$ cat config.mk
export PLATFORM = asap7
export DESIGN_NAME = reg_write_sequencer
export DESIGN_NICKNAME = d
export VERILOG_FILES = /design/src/rtl/reg_write_sequencer.sv
export SDC_FILE = /design/constraint.sdc
export NUM_CORES = 1
export LEC_CHECK = 0
export ABC_AREA = 1
export BUFFER_PORTS_ARGS = -buffer_cell BUFx4_ASAP7_75t_R
export CAP_MARGIN = 15
export CORE_MARGIN = 2
export CORE_UTILIZATION = 30
export CORNER = BC
export DETAILED_ROUTE_END_ITERATION = 16
export PLACE_DENSITY = 0.49
export SLEW_MARGIN = 40
export SYNTH_ARGS = -nofsm -noshare
export SYNTH_HDL_FRONTEND = slang
export SYNTH_SLANG_ARGS = --single-unit
export TNS_END_PERCENT = 50
$ cat constraint.sdc
# times in ps, capacitances in fF
create_clock -name clk -period 180 [get_ports clk]
set_input_delay 18 -clock clk [delete_from_list [all_inputs] [get_ports clk]]
set_output_delay 18 -clock clk [all_outputs]
set_load 0.5 [all_outputs]
$ cat src/rtl/reg_write_sequencer.sv
// -----------------------------------------------------------------------------
// reg_write_sequencer
//   Write-side front end for the register file. Destination writes arrive
//   over a valid/ready handshake and are buffered in a small FIFO. At most
//   one write per cycle is issued on the registered register-file write port
//   (IN / INaddr / WRITE). On request, the block drains the FIFO and then
//   sweeps CLR_VALUE into every register in address order.
//
// Ports
//   clk       in   clock, all state updates on posedge
//   RESET     in   synchronous active-high reset
//   wr_valid  in   write request valid
//   wr_ready  out  FIFO can accept (only while idle and not full)
//   wr_data   in   data to write
//   wr_addr   in   destination register
//   clr_req   in   clear-sweep request (level, sampled while idle)
//   clr_busy  out  clear pending or in progress
//   IN        out  register-file write data (registered)
//   INaddr    out  register-file write address (registered)
//   WRITE     out  register-file write enable, one-cycle pulse per write
//   pending   out  FIFO occupancy, 0..DEPTH
// -----------------------------------------------------------------------------
`timescale 1ns/1ps

module reg_write_sequencer #(
  parameter int               DATA_W    = 8,
  parameter int               ADDR_W    = 3,
  parameter int               DEPTH     = 4,
  parameter logic [DATA_W-1:0] CLR_VALUE = '0
) (
  input  logic              clk,
  input  logic              RESET,
  input  logic              wr_valid,
  output logic              wr_ready,
  input  logic [DATA_W-1:0] wr_data,
  input  logic [ADDR_W-1:0] wr_addr,
  input  logic              clr_req,
  output logic              clr_busy,
  output logic [DATA_W-1:0] IN,
  output logic [ADDR_W-1:0] INaddr,
  output logic              WRITE,
  output logic [ADDR_W:0]   pending
);

  localparam int PTR_W = $clog2(DEPTH);

  localparam logic [1:0] ST_IDLE  = 2'd0;
  localparam logic [1:0] ST_DRAIN = 2'd1;
  localparam logic [1:0] ST_SWEEP = 2'd2;

  localparam logic [PTR_W:0]    FULL_COUNT = (PTR_W+1)'(DEPTH);
  localparam logic [ADDR_W-1:0] LAST_REG   = '1;

  logic [1:0]        r_state;
  logic [1:0]        w_state_next;
  logic [DATA_W-1:0] r_mem_data [DEPTH];
  logic [ADDR_W-1:0] r_mem_addr [DEPTH];
  logic [PTR_W-1:0]  r_wptr;
  logic [PTR_W-1:0]  r_rptr;
  logic [PTR_W:0]    r_count;
  logic [ADDR_W-1:0] r_sweep_addr;
  logic [DATA_W-1:0] r_in;
  logic [ADDR_W-1:0] r_inaddr;
  logic              r_write;
  logic              r_clr_busy;

  logic              w_full;
  logic              w_push;
  logic              w_pop;

  assign w_full   = (r_count == FULL_COUNT);
  // Ready depends only on registered state, never on wr_valid.
  assign wr_ready = (r_state == ST_IDLE) && !w_full;
  assign w_push   = wr_valid && wr_ready;
  // The FIFO keeps issuing while idle and while draining; the sweep owns the
  // write port exclusively.
  assign w_pop    = (r_state != ST_SWEEP) && (r_count != '0);

  always_comb begin
    // NOTE: default assignment first so every path drives the signal and no latch is inferred.
    w_state_next = r_state;
    case (r_state)
      ST_IDLE:  if (clr_req) w_state_next = ST_DRAIN;
      // The DRAIN cycle that sees an empty FIFO issues nothing and hands over.
      ST_DRAIN: if (r_count == '0) w_state_next = ST_SWEEP;
      ST_SWEEP: if (r_sweep_addr == LAST_REG) w_state_next = ST_IDLE;
      default:  w_state_next = ST_IDLE;
    endcase
  end

  // NOTE: FIFO storage has no reset; pointers and count alone define which entries are valid.
  always_ff @(posedge clk) begin
    if (w_push) begin
      r_mem_data[r_wptr] <= wr_data;
      r_mem_addr[r_wptr] <= wr_addr;
    end
  end

  always_ff @(posedge clk) begin
    // NOTE: sequential state uses non-blocking assignments so every register samples pre-edge values.
    if (RESET) begin
      r_state      <= ST_IDLE;
      r_wptr       <= '0;
      r_rptr       <= '0;
      r_count      <= '0;
      r_sweep_addr <= '0;
      r_in         <= '0;
      r_inaddr     <= '0;
      r_write      <= 1'b0;
      r_clr_busy   <= 1'b0;
    end else begin
      r_state <= w_state_next;
      r_write <= 1'b0;

      if (w_push) r_wptr <= r_wptr + 1'b1;

      if (w_pop) begin
        r_rptr   <= r_rptr + 1'b1;
        r_in     <= r_mem_data[r_rptr];
        r_inaddr <= r_mem_addr[r_rptr];
        r_write  <= 1'b1;
      end else if (r_state == ST_SWEEP) begin
        r_in         <= CLR_VALUE;
        r_inaddr     <= r_sweep_addr;
        r_write      <= 1'b1;
        // Wraps to 0 after the last register, ready for the next sweep.
        r_sweep_addr <= r_sweep_addr + 1'b1;
      end

      case ({w_push, w_pop})
        2'b10:   r_count <= r_count + 1'b1;
        2'b01:   r_count <= r_count - 1'b1;
        default: r_count <= r_count;
      endcase

      // Busy stays high through the cycle that shows the last sweep write.
      r_clr_busy <= (w_state_next != ST_IDLE) || (r_state == ST_SWEEP);
    end
  end

  assign IN       = r_in;
  assign INaddr   = r_inaddr;
  assign WRITE    = r_write;
  assign clr_busy = r_clr_busy;
  assign pending  = (ADDR_W+1)'(r_count);

endmodule

# Word level (Yosys, flattened, before mapping)
# Memories as Yosys holds them, arrays and structs flattened. A register that Yosys moved wholly into a read port is not among the register bits.
# Cells that the tools add are included.
# classes
n_mux	17
reduce_logical	12
bitwise_logic	1
add_sub_neg	5
eq_ne	7
# op_table
op	count
8-bit 2-to-1 mux	2
2-bit 2-to-1 mux	7
3-bit by 1-bit adder with 3-bit output, second input constant	2
3-bit equality test, second input constant	2
3-bit 2-to-1 mux	2
2-bit case mux with 3 select lines	1
3-bit case mux with 2 select lines	1
2-bit nonzero test	3
2-bit by 1-bit adder with 2-bit output, second input constant	2
2-bit by 1-bit equality test with 1-bit output, second input constant	2
2-bit equality test, second input constant	2
1-bit 2-to-1 mux	4
1-bit logical AND	3
3-bit zero test	1
3-bit nonzero test	1
3-bit by 1-bit subtractor with 3-bit output, second input constant	1
2-bit zero test	1
2-bit != test, second input constant	1
2-bit AND reduction	1
1-bit zero test	1
1-bit logical OR	1
1-bit inverter	1
# word_totals
memories	2
mem_bits_rw	44
input_bits	15
reg_bits	25
wordCells	53
# mem_list
memory	words	width	read_ports	rd_ports_with_merged_regs	write_ports	line	source
r_mem_data	4	8	1	1	1	56	logic [DATA_W-1:0] r_mem_data [DEPTH];
r_mem_addr	4	3	1	1	1	57	logic [ADDR_W-1:0] r_mem_addr [DEPTH];

# Longest topological paths before layout
# Gate-level depths: netlist (run 1).
# logic_depth
ltp_word	6
depth_mapped	7
ltp_nobuf	7

# Worst setup path after synthesis (run 1)
# Ideal clock, no wire load.
# synth_timing
kind	register -> register
start	register r_count[0]
end	memory r_mem_addr[1][0]
n_path_buf	1
t_arrival_ps	172.1
setup_slack_ps	-7.2
path_stages_with_launch	8
required_ps	165.0
period_less_slack_ps	187.2
setup_time_ps	15.0
cell_sequence	DFFHQNx1 -> NAND2x2 -> OAI21x1 -> NOR2x2 -> NAND2x2 -> BUFx4f -> NAND2x1 -> OA21x2
# synth_via
elab_chain_cells	6
# synth_lines
element	line	source
start, declared	60	logic [PTR_W:0] r_count;
start signal, assigned	131	2'b10: r_count <= r_count + 1'b1;
start signal, assigned	132	2'b01: r_count <= r_count - 1'b1;
start signal, assigned	133	default: r_count <= r_count;
3-bit equality test	71	assign w_full = (r_count == FULL_COUNT);
1-bit zero test	73	assign wr_ready = (r_state == ST_IDLE) && !w_full;
1-bit logical AND	73	
1-bit logical AND	74	assign w_push = wr_valid && wr_ready;
1-bit 2-to-1 mux	93	if (w_push) begin
1-bit 2-to-1 mux (not written as such)	95	r_mem_addr[r_wptr] <= wr_addr;
end, declared	57	
# Every way passes these cells.

# Worst setup path in the final report (run 1)
# layout_timing
start	register r_count[0]
end	memory r_mem_data[2][3]
# layout_via
elab_chain_cells	6
# layout_lines
element	line	source
3-bit equality test	71	
1-bit zero test	73	
1-bit logical AND	73	
1-bit logical AND	74	
1-bit 2-to-1 mux	93	
1-bit 2-to-1 mux (not written as such)	94	r_mem_data[r_wptr] <= wr_data;
end, declared	56	
# Every way passes these cells.

==> impl_metrics.csv, run 1 <==
group,metric,value,unit
power_and_ir_drop,power_per_cell_area,54800,nW/µm²
floorplan,initial_utilization,0.307,
sta,worstMarginPinSlew,76.8,ps
floorplan,dieArea,276,µm²
sta,finClkSkew,2.34,ps
final_layout,final_cell_area,58.0,µm²
synthesis,synthFlopType,"DFFHQNx1",
job,maxCapViolations,0,
hold_path,hold_depth,3,
clock_network,cts_sinks,71,
synthesis,async_flop_share,0,
floorplan,coreArea,156,µm²
grt,grt.overflow.total,0,
sta,finalSetupViolations,0,
synthesis,synth_top_area_frac,0.433,
clock_network,cts_tree,"done",
sta,slew_headroom,0.760,
routing,antenna_left,0,
final_layout,diodes,0,
clock_network,cts.path.max_buffers,2,
synthesis,synthAdderAreaFrac,0,
critical_path,slowest_stage,"DFFHQNx2",
synthesis,post-synth-top-area-cell,"DFFHQNx1",
critical_path,cpLargestDelayFamily,"simple AND/OR/NAND/NOR gates",
final_layout,final_util,0.373,
synthesis,synth_comb_area_leader,"compound AO/OA/AOI/OAI gates",
routing,drt-total-wl,917,µm
clock_network,cts_root_buf,"BUFx4",
synthesis,synth_area_leaders,"DFFHQNx1, OA21x2, AOI21x1",
grt,grt_pass1_vias,2943,
synthesis,synth_nets,379,
floorplan,rows,46,
power_and_ir_drop,leakagePower,0.0361,µW
final_layout,fin_nets,443,
synthesis,synth_area,47.8,µm²
clock_network,htreeDepth,3,
synthesis,yosysUniqueCellTypes,29,
sta,drv_slew,0,
clock_network,cts_buffers,9,
sta,fin_crit_sh,0.971,
grt,grt_pass1_wl,1490,µm
grt,grt.total_usage,0.0421,
critical_path,crit_type,"reg2reg",
final_layout,nFillCells,781,
placed_design,dp.final_hpwl,657,µm
synthesis,synth_common_cells,"DFFHQNx1, NAND2x1, OA21x2",
floorplan,ios,33,
routing,wl_per_cell,1.75,µm
sta,rsz0062_at_grt,"no",
routing,dr_total_vias,3086,
critical_path,crit_required,225,ps
synthesis,syn_avg_cell_area,0.131,µm²
final_layout,area_growth,21.3,%
critical_path,cp_num_buf_inv,2,
floorplan,die_w,16.6,µm
synthesis,ys_ff_latch,71,
routing,drc_errors,0,
synthesis,yosysSeqAreaShare,0.433,
power_and_ir_drop,power_frac_comb,0.445,
clock_network,clkTransAtPathRegs,16,ps
grt,grt_max_degree,23,
placed_design,place_area,54.3,µm²
floorplan,die_h,16.6,µm
critical_path,worstSetupEndpointType,"register",
clock_network,clock_latency,46,ps
routing,first_iter_violations,56,
critical_path,cp_max_fo,8,
power_and_ir_drop,p_seq_frac,0.380,
power_and_ir_drop,power.internal,2110,µW
sta,max_freq,5720,MHz
critical_path,crit_path_max_incr_delay,45,ps
critical_path,critPathArrivalTime,219,ps
critical_path,worst-path-stages,8,
synthesis,synthSimpleGateAreaFrac,0.186,
synthesis,synth-xor-area-share,0.00336,
routing,dr.pass1.iters,2,
placed_design,gp_routability_congestion,0.519,
power_and_ir_drop,switching_share,0.336,
placed_design,port_buffers,31,
power_and_ir_drop,ir_drop,7.80,mV
critical_path,start_kind,"register",
sta,final_hold_viol_count,0,
critical_path,crit_chain,"BUFx3, NAND2x2, OAI21x1, NOR2x2, NAND2x2, BUFx3, NOR2x1, AO21x2",
synthesis,yosys_warnings,1,
critical_path,rr_worst_depth,8,
routing,vias_per_cell,5.90,
synthesis,synth-compound-area-share,0.296,
outcome,status,"finished, final reports clean",
power_and_ir_drop,p_clk_frac,0.174,
synthesis,synth_cells,364,
synthesis,yosysMostFrequentCell,"DFFHQNx1",
power_and_ir_drop,power.switching,1070,µW
sta,period_needed,175,ps
hold_path,hp-class,"in2reg",
final_layout,drive_gt1_frac,0.353,
-- cells by family after synthesis --
| group | after synthesis |
|---|---|
| AND/OR/NAND/NOR | 93 |
| buffers and inverters | 65 |
| other | 1 |
| flip-flops | 71 |
| XOR/XNOR | 1 |
| AO/OA/AOI/OAI | 133 |
-- area by class of cell --
cell class	count	area, µm²	area share
tie cells	1	0.0437	0.000754
well taps	92	2.68	0.0463
multi-input cells	227	23.2	0.400
flip-flops and latches	71	20.7	0.357
repair buffers	72	7.01	0.121
inverters	46	2.03	0.0350
clock buffers	14	2.29	0.0395
-- power by group through the flow --
stage / clock network [µW] / logic (µW) / registers [µW]
6_report: 554 / 1410 / 1210
5_1_grt: 578 / 1500 / 1220
4_1_cts: 563 / 1430 / 1210
3_5_place_dp: 0 / 1390 / 1240
3_3_place_gp: 0 / 1390 / 1240
2_1_floorplan: 0 / 1090 / 1240
-- stage by stage --
step	TNS (ps)	setup slack, ps	power [µW]	instances	hold WS (ps)
after floorplan	-27.5	-2.84	2330	364	23.6
after global placement	0	9.59	2630	491	40.6
after detailed placement	0	7.90	2630	491	40.0
after CTS	0	1.84	3200	522	0.863
after global routing	0	0.460	3300	523	0.386
final	0	5.14	3180	523	2.78
-- final timing paths --
check,slack (ps),startpoint,end
setup / recovery,5,r_count[0]$_SDFFE_PP0P_,r_mem_data[2][3]$_DFFE_PP_
hold / removal,3,wr_valid,r_wptr[0]$_SDFFE_PP0P_
setup reg to reg,5,r_count[0]$_SDFFE_PP0P_,r_mem_data[2][3]$_DFFE_PP_
hold reg to reg,41,r_sweep_addr[2]$_SDFFE_PP0P_,r_sweep_addr[2]$_SDFFE_PP0P_
-- worst register-to-register path, delay by kind of cell, from the launching register on --
kind	cells	stage delay, ps
AO/OA/AOI/OAI	2	33
AND/OR/NAND/NOR	4	59
flip-flops	1	45
buffers and inverters	2	37
-- registers in the layout, indices dropped and copies added, names as in the netlist, named ones only --
signal,flops
r_rptr,2
r_wptr,2
r_mem_addr,12
WRITE,1
clr_busy,1
r_sweep_addr,3
r_state,2
r_mem_data,32
r_count,3
IN,8
INaddr,3
-- what timing repair did --
item / CTS / global route
cloned: 0 / 0
endpoints found under the setup margin: 1 / 1
endpoints found under the hold margin: 44 / 0
pin swaps: 0 / 1
hold buffers: 14 / 0
gates resized for setup: 0 / 2
setup buffers: 3 / 1
-- placed cells by master, fill, tap and decap left out, types with 2 or more instances in the layout --
cell,Yosys,routed
AND3x1,3,3
OA21x2,46,46
AO21x1,28,28
NOR2x2,2,2
BUFx4,0,40
BUFx12,0,4
BUFx3,5,19
AOI21x1,36,36
OAI21x1,15,15
NAND2x1,48,48
AO21x2,2,2
AND2x2,5,5
NOR2x1,24,24
NAND2x2,5,5
NAND3x1,2,2
AOI22x1,2,2
DFFHQNx1,71,70
OA211x2,2,2
BUFx2,10,14
BUFx6f,1,8
NOR3x1,2,2
INVx1,45,45
-- routing by layer --
layer,global-route usage,vias up,routed length [µm]
M7,0,-,0
M6,0,0,0
M5,0.0210,0,39
M4,0.00772,33,25
M3,0.0790,75,427
M2,0.0973,1674,425
M1,-,1304,-
No activity file was read; power rests on OpenSTA's default activity.
==> run 2, diff against run 1 <==
Settings changed: PLACE_DENSITY 0.49 to 0.47.
Clock period 180 ps to 205 ps, I/O delays scaled along.
==> run 2 against run 1 <==
Net effect:
- wire length shrank 1.9%
- largest cell class unchanged
- clock-buffer cell count up 1
- global-route usage barely moved
- utilization decreased by 1.0 points
- design area decreased by 2.8%
- setup slack improved by 5.2 ps
- largest power group unchanged
- hold slack better by 1.1 ps
- cell count down 1.9%
- sequential power fell by 12%
- highest routed layer unchanged
==> impl_metrics.csv, run 2 (same netlist as run 1, synthesis figures left out) <==
group,metric,value,unit
floorplan,die_w,16.6,µm
sta,setup_tns,0,ps
final_layout,area_growth,17.9,%
sta,drv_slew,0,
clock_network,cts_root_buf,"BUFx4",
grt,grt_max_degree,23,
job,maxCapViolations,0,
clock_network,post-cts-setup-buffer-count,0,
routing,dr_wl_m3,396,µm
final_layout,nFillCells,766,
critical_path,crit_required,185,ps
critical_path,rr_worst_depth,7,
critical_path,worst-path-stages,4,
hold_path,hp-class,"in2reg",
routing,wl_m2,419,µm
clock_network,cts_sinks,71,
clock_network,clock_latency,47,ps
routing,vias_per_cell,5.94,
critical_path,critPathLaunch,"r_count[0]$_SDFFE_PP0P_",
power_and_ir_drop,ir_drop,7.64,mV
clock_network,cts_buffers,9,
final_layout,final_cell_area,56.4,µm²
sta,final_hold_viol_count,0,
power_and_ir_drop,power_per_cell_area,47100,nW/µm²
final_layout,final_util,0.362,
sta,rsz0062_at_grt,"no",
clock_network,cts_resized,0,
grt,grt.total_usage,0.0424,
critical_path,crit_path_max_incr_delay,45,ps
sta,slew_headroom,0.715,
final_layout,drive_gt1_frac,0.335,
grt,grt_pass1_vias,2917,
critical_path,r2r_end,"r_mem_data[3][2]$_DFFE_PP_",
clock_network,hold_buffers,14,
floorplan,die_h,16.6,µm
placed_design,place_area,53.4,µm²
final_layout,seq_area,20.7,µm²
sta,worstMarginPinSlew,91.3,ps
floorplan,initial_utilization,0.307,
placed_design,dp.final_hpwl,638,µm
power_and_ir_drop,leakagePower,0.0338,µW
critical_path,crit_type,"reg2out",
sta,fin_crit_sh,0.950,
floorplan,dieArea,276,µm²
critical_path,cp_max_fo,4,
routing,first_iter_violations,54,
final_layout,diodes,0,
floorplan,rows,46,
routing,dr_total_vias,3049,
grt,grt_pass1_wl,1480,µm
clock_network,cts_tree,"done",
sta,finalSetupViolations,0,
grt,grt.overflow.total,0,
routing,wl_m4,45,µm
critical_path,critPathArrivalTime,174,ps
final_layout,largest_reg_flops,32,
floorplan,ios,33,
clock_network,htreeDepth,3,
sta,max_freq,5140,MHz
sta,finClkSkew,2.42,ps
routing,antenna_left,0,
routing,drt-total-wl,900,µm
final_layout,final_cell_mix,"DFFHQNx1, NAND2x1, OA21x2",
critical_path,slowest_stage,"DFFHQNx1",
critical_path,worstSetupEndpointType,"output pin",
critical_path,start_kind,"register",
critical_path,crit_path_end,"wr_ready",
clock_network,clkTransAtPathRegs,17,ps
sta,period_needed,195,ps
critical_path,crit_chain,"BUFx3, AND2x2, AOI21x1, BUFx4",
placed_design,gp_routability_congestion,0.531,
floorplan,coreArea,156,µm²
routing,wl_per_cell,1.75,µm
placed_design,port_buffers,31,
routing,drc_errors,0,
critical_path,cpLargestDelayFamily,"flip-flops",
sta,holdWs,3.84,ps
routing,dr.pass1.iters,2,
final_layout,multi_input_area,23.2,µm²
final_layout,final_common_cell,"DFFHQNx1",
outcome,status,"finished, final reports clean",
clock_network,cts.path.max_buffers,2,
critical_path,r2r_slack,15,ps
critical_path,cp_num_buf_inv,2,
final_layout,largest-register,"r_mem_data",
critical_path,r2r-start,"r_count[1]$_SDFFE_PP0P_",
final_layout,fin_nets,431,
-- run 2: changes by cell type in the layout (fill, tap and decap cells not counted), sizes merged --
cell  change
INV       +1
BUF      -11
-- run 2: cell type report --
class / instances / share of cell area
Tie cell: 1 / 0.000776
Clock inverter: 1 / 0.00129
Clock buffer: 15 / 0.0334
Timing Repair Buffer: 60 / 0.102
Tap cell: 92 / 0.0476
Sequential cell: 71 / 0.367
Multi-Input combinational cell: 227 / 0.412
Inverter: 46 / 0.0360
-- run 2: routing by layer --
metal | share of wire | GRT usage
M2 | 0.47 | 0.0990
M3 | 0.44 | 0.0755
M4 | 0.050 | 0.0119
M5 | 0.043 | 0.0211
M6 | 0 | 0
M7 | 0 | 0
-- run 2: power by group --
group          internal [µW]  switching, µW  total (µW)
clock network            229            188         417
registers                928            135        1060
logic                    574            601        1170
total                   1730            924        2650
-- run 2: worst min path at each step --
stage	start	end	slack [ps]	cells past startpoint
4_1_cts	wr_valid	r_wptr[0]$_SDFFE_PP0P_	2	3
3_5_place_dp	r_sweep_addr[2]$_SDFFE_PP0P_	r_sweep_addr[2]$_SDFFE_PP0P_	41	1
6_report	wr_valid	r_wptr[0]$_SDFFE_PP0P_	4	3
5_1_grt	wr_data[1]	r_mem_data[0][1]$_DFFE_PP_	0.7	3
2_1_floorplan	wr_addr[0]	r_mem_addr[3][0]$_DFFE_PP_	26	1
3_3_place_gp	r_sweep_addr[2]$_SDFFE_PP0P_	r_sweep_addr[2]$_SDFFE_PP0P_	42	1
-- run 2: stage by stage --
step	instances	setup slack (ps)	power (µW)
6_report	513	10.3	2650
4_1_cts	513	7.78	2680
5_1_grt	513	2.83	2770
3_5_place_dp	483	13.8	2270
2_1_floorplan	364	17.8	2040
3_3_place_gp	483	16.1	2270
-- run 2: tightest hold or removal path, stage by stage --
cell and delay (ps):
BUFx4 18, AO21x1 14, AND3x1 10
==> run 3, diff against run 2 <==
Settings changed: ABC_AREA 1 to unset.
==> run 3 against run 2 <==
Net effect:
- sequential share of layout area increased by 1.4 points
- clock-buffer cell count fell by 1
- cell count decreased by 2.3%
- non-clock buffer count is 6 lower
- area after synthesis down 2.4%
- critical endpoint unchanged
==> impl_metrics.csv, run 3 <==
group,metric,value,unit
sta,max_freq,5260,MHz
grt,grt_pass1_vias,2856,
routing,wl_m4,61,µm
clock_network,cts_root_buf,"BUFx4",
routing,dr.pass1.iters,4,
clock_network,cts_buffers,9,
critical_path,rr_worst_depth,4,
routing,antenna_left,0,
critical_path,r2r_slack,18,ps
sta,finalSetupViolations,0,
routing,drt-total-wl,1010,µm
synthesis,synth_area_leaders,"DFFHQNx1, AO21x1, NAND2x1",
clock_network,hold_buffers,12,
final_layout,largest-register,"r_mem_data",
hold_path,min_to,"r_wptr[1]$_SDFFE_PP0P_",
floorplan,die_w,16.5,µm
clock_network,cts.path.max_buffers,2,
clock_network,cts_resized,0,
routing,dr.max_layer_used,"M5",
synthesis,yosysMostFrequentCell,"DFFHQNx1",
job,maxCapViolations,0,
critical_path,worstSetupEndpointType,"output pin",
critical_path,cpLargestDelayFamily,"flip-flops",
critical_path,crit_required,185,ps
routing,dr_wl_m3,419,µm
clock_network,clkTransAtPathRegs,18,ps
routing,wl_per_cell,2.01,µm
routing,first_iter_violations,72,
floorplan,initial_utilization,0.311,
sta,final_hold_viol_count,0,
hold_path,hold_depth,3,
clock_network,clock_latency,47,ps
synthesis,post-synth-top-area-cell,"DFFHQNx1",
sta,rsz0062_at_grt,"no",
final_layout,nFillCells,748,
critical_path,crit_chain,"NAND2x1, BUFx3, OA211x2, BUFx4",
outcome,status,"finished, final reports clean",
sta,fin_crit_sh,0.927,
floorplan,die_h,16.5,µm
routing,wl_m2,487,µm
sta,finClkSkew,2.69,ps
critical_path,cp_num_buf_inv,2,
critical_path,cp_max_fo,4,
routing,drc_errors,0,
critical_path,slowest_stage,"DFFHQNx1",
final_layout,final_cell_area,54.3,µm²
synthesis,yosysSeqAreaShare,0.444,
final_layout,fin_nets,421,
synthesis,ys_ff_latch,71,
grt,grt.overflow.total,0,
routing,vias_per_cell,6.44,
synthesis,yosys_warnings,1,
grt,grt.total_usage,0.0465,
synthesis,syn_avg_cell_area,0.126,µm²
clock_network,cts_sinks,71,
sta,period_needed,190,ps
final_layout,largest_reg_flops,32,
synthesis,synth_top_area_frac,0.444,
sta,drv_slew,0,
sta,fin_ws,14.9,ps
sta,slew_headroom,0.739,
grt,grt_pass1_wl,1560,µm
hold_path,hp-class,"in2reg",
placed_design,pre_cts_slack,16.7,ps
clock_network,htreeDepth,3,
sta,setup_tns,0,ps
floorplan,ios,33,
power_and_ir_drop,ir_drop,7.36,mV
critical_path,critPathArrivalTime,170,ps
synthesis,async_flop_share,0,
final_layout,final_cell_mix,"DFFHQNx1, INVx1, AO21x1",
synthesis,synth_area,46.7,µm²
final_layout,drive_gt1_frac,0.333,
synthesis,synth_common_cells,"DFFHQNx1, INVx1, AO21x1",
power_and_ir_drop,leakagePower,0.0333,µW
critical_path,start_kind,"register",
critical_path,r2r_end,"r_mem_data[1][7]$_DFFE_PP_",
sta,holdWs,3.08,ps
clock_network,cts_tree,"done",
sta,worstMarginPinSlew,83.7,ps
final_layout,final_common_cell,"DFFHQNx1",
floorplan,coreArea,150,µm²
critical_path,crit_path_max_incr_delay,48,ps
synthesis,synthFlopType,"DFFHQNx1",
placed_design,dp.final_hpwl,703,µm
critical_path,crit_type,"reg2out",
floorplan,rows,45,
floorplan,dieArea,271,µm²
routing,dr_total_vias,3226,
synthesis,synth_cells,369,
power_and_ir_drop,power_per_cell_area,36100,nW/µm²
clock_network,post-cts-setup-buffer-count,0,
placed_design,place_area,51.0,µm²
placed_design,gp_routability_congestion,0.540,
synthesis,synth_nets,384,
critical_path,r2r-start,"r_count[1]$_SDFFE_PP0P_",
placed_design,port_buffers,31,
hold_path,hold_start,"RESET",
grt,grt_max_degree,45,
synthesis,yosysUniqueCellTypes,30,
final_layout,diodes,0,
final_layout,area_growth,16.3,%
run 3: power by group:
group | total [µW] | internal, µW | switching [µW]
Sequential | 882 | 802 | 79.5
Combinational | 576 | 323 | 254
Clock | 502 | 305 | 197
run 3: area by class of cell:
type                    instances  area [µm²]  share of cell area
repair buffers                 54        5.18              0.0954
clock inverters                 2       0.146             0.00269
tie cells                       1      0.0437            0.000806
clock buffers                  14        2.29              0.0422
flip-flops and latches         71        20.7               0.381
multi-input cells             214        20.9               0.385
inverters                      55        2.41              0.0443
well taps                      90        2.62              0.0483
run 3: cell families (layout without fill, tap and decap cells):
group,after synthesis,count (layout),share of synthesized area
xor gates and xnor gates,2,2,0.00688
other,1,1,0.000938
AOI/OAI and AO/OA,104,104,0.228
buffers and inverters,83,125,0.108
and+or+nand+nor,108,108,0.213
DFF,71,71,0.444
run 3: worst max path at each step:
stage	from	end	slack, ps	depth (start not counted)
global placement	r_count[1]$_SDFFE_PP0P_	r_mem_data[1][5]$_DFFE_PP_	19	4
CTS	r_count[1]$_SDFFE_PP0P_	wr_ready	12	4
global route	r_count[1]$_SDFFE_PP0P_	wr_ready	7	4
finish	r_count[1]$_SDFFE_PP0P_	wr_ready	15	4
floorplan	r_count[0]$_SDFFE_PP0P_	r_mem_addr[3][0]$_DFFE_PP_	35	5
detailed placement	r_count[1]$_SDFFE_PP0P_	r_mem_data[1][7]$_DFFE_PP_	17	4
run 3: routing by layer:
layer  track usage  up-vias
M6               0        0
M2           0.117     1734
M5          0.0208        0
M1               -     1310
M7               0        -
M4          0.0123       28
M3          0.0778      154
run 3: stage by stage:
stage,power [µW],instances,utilization
final,1960,501,0.361
after global routing,2020,501,0.361
after CTS,1970,501,0.361
after detailed placement,1470,473,0.339
after global placement,1470,473,0.339
after floorplan,1380,369,-
run 3: worst reg2reg max path, delay by kind of cell (launching register included):
kind,cells,stage delay [ps]
AO/OA/AOI/OAI,2,67
flip-flops,1,48
AND/OR/NAND/NOR,2,64
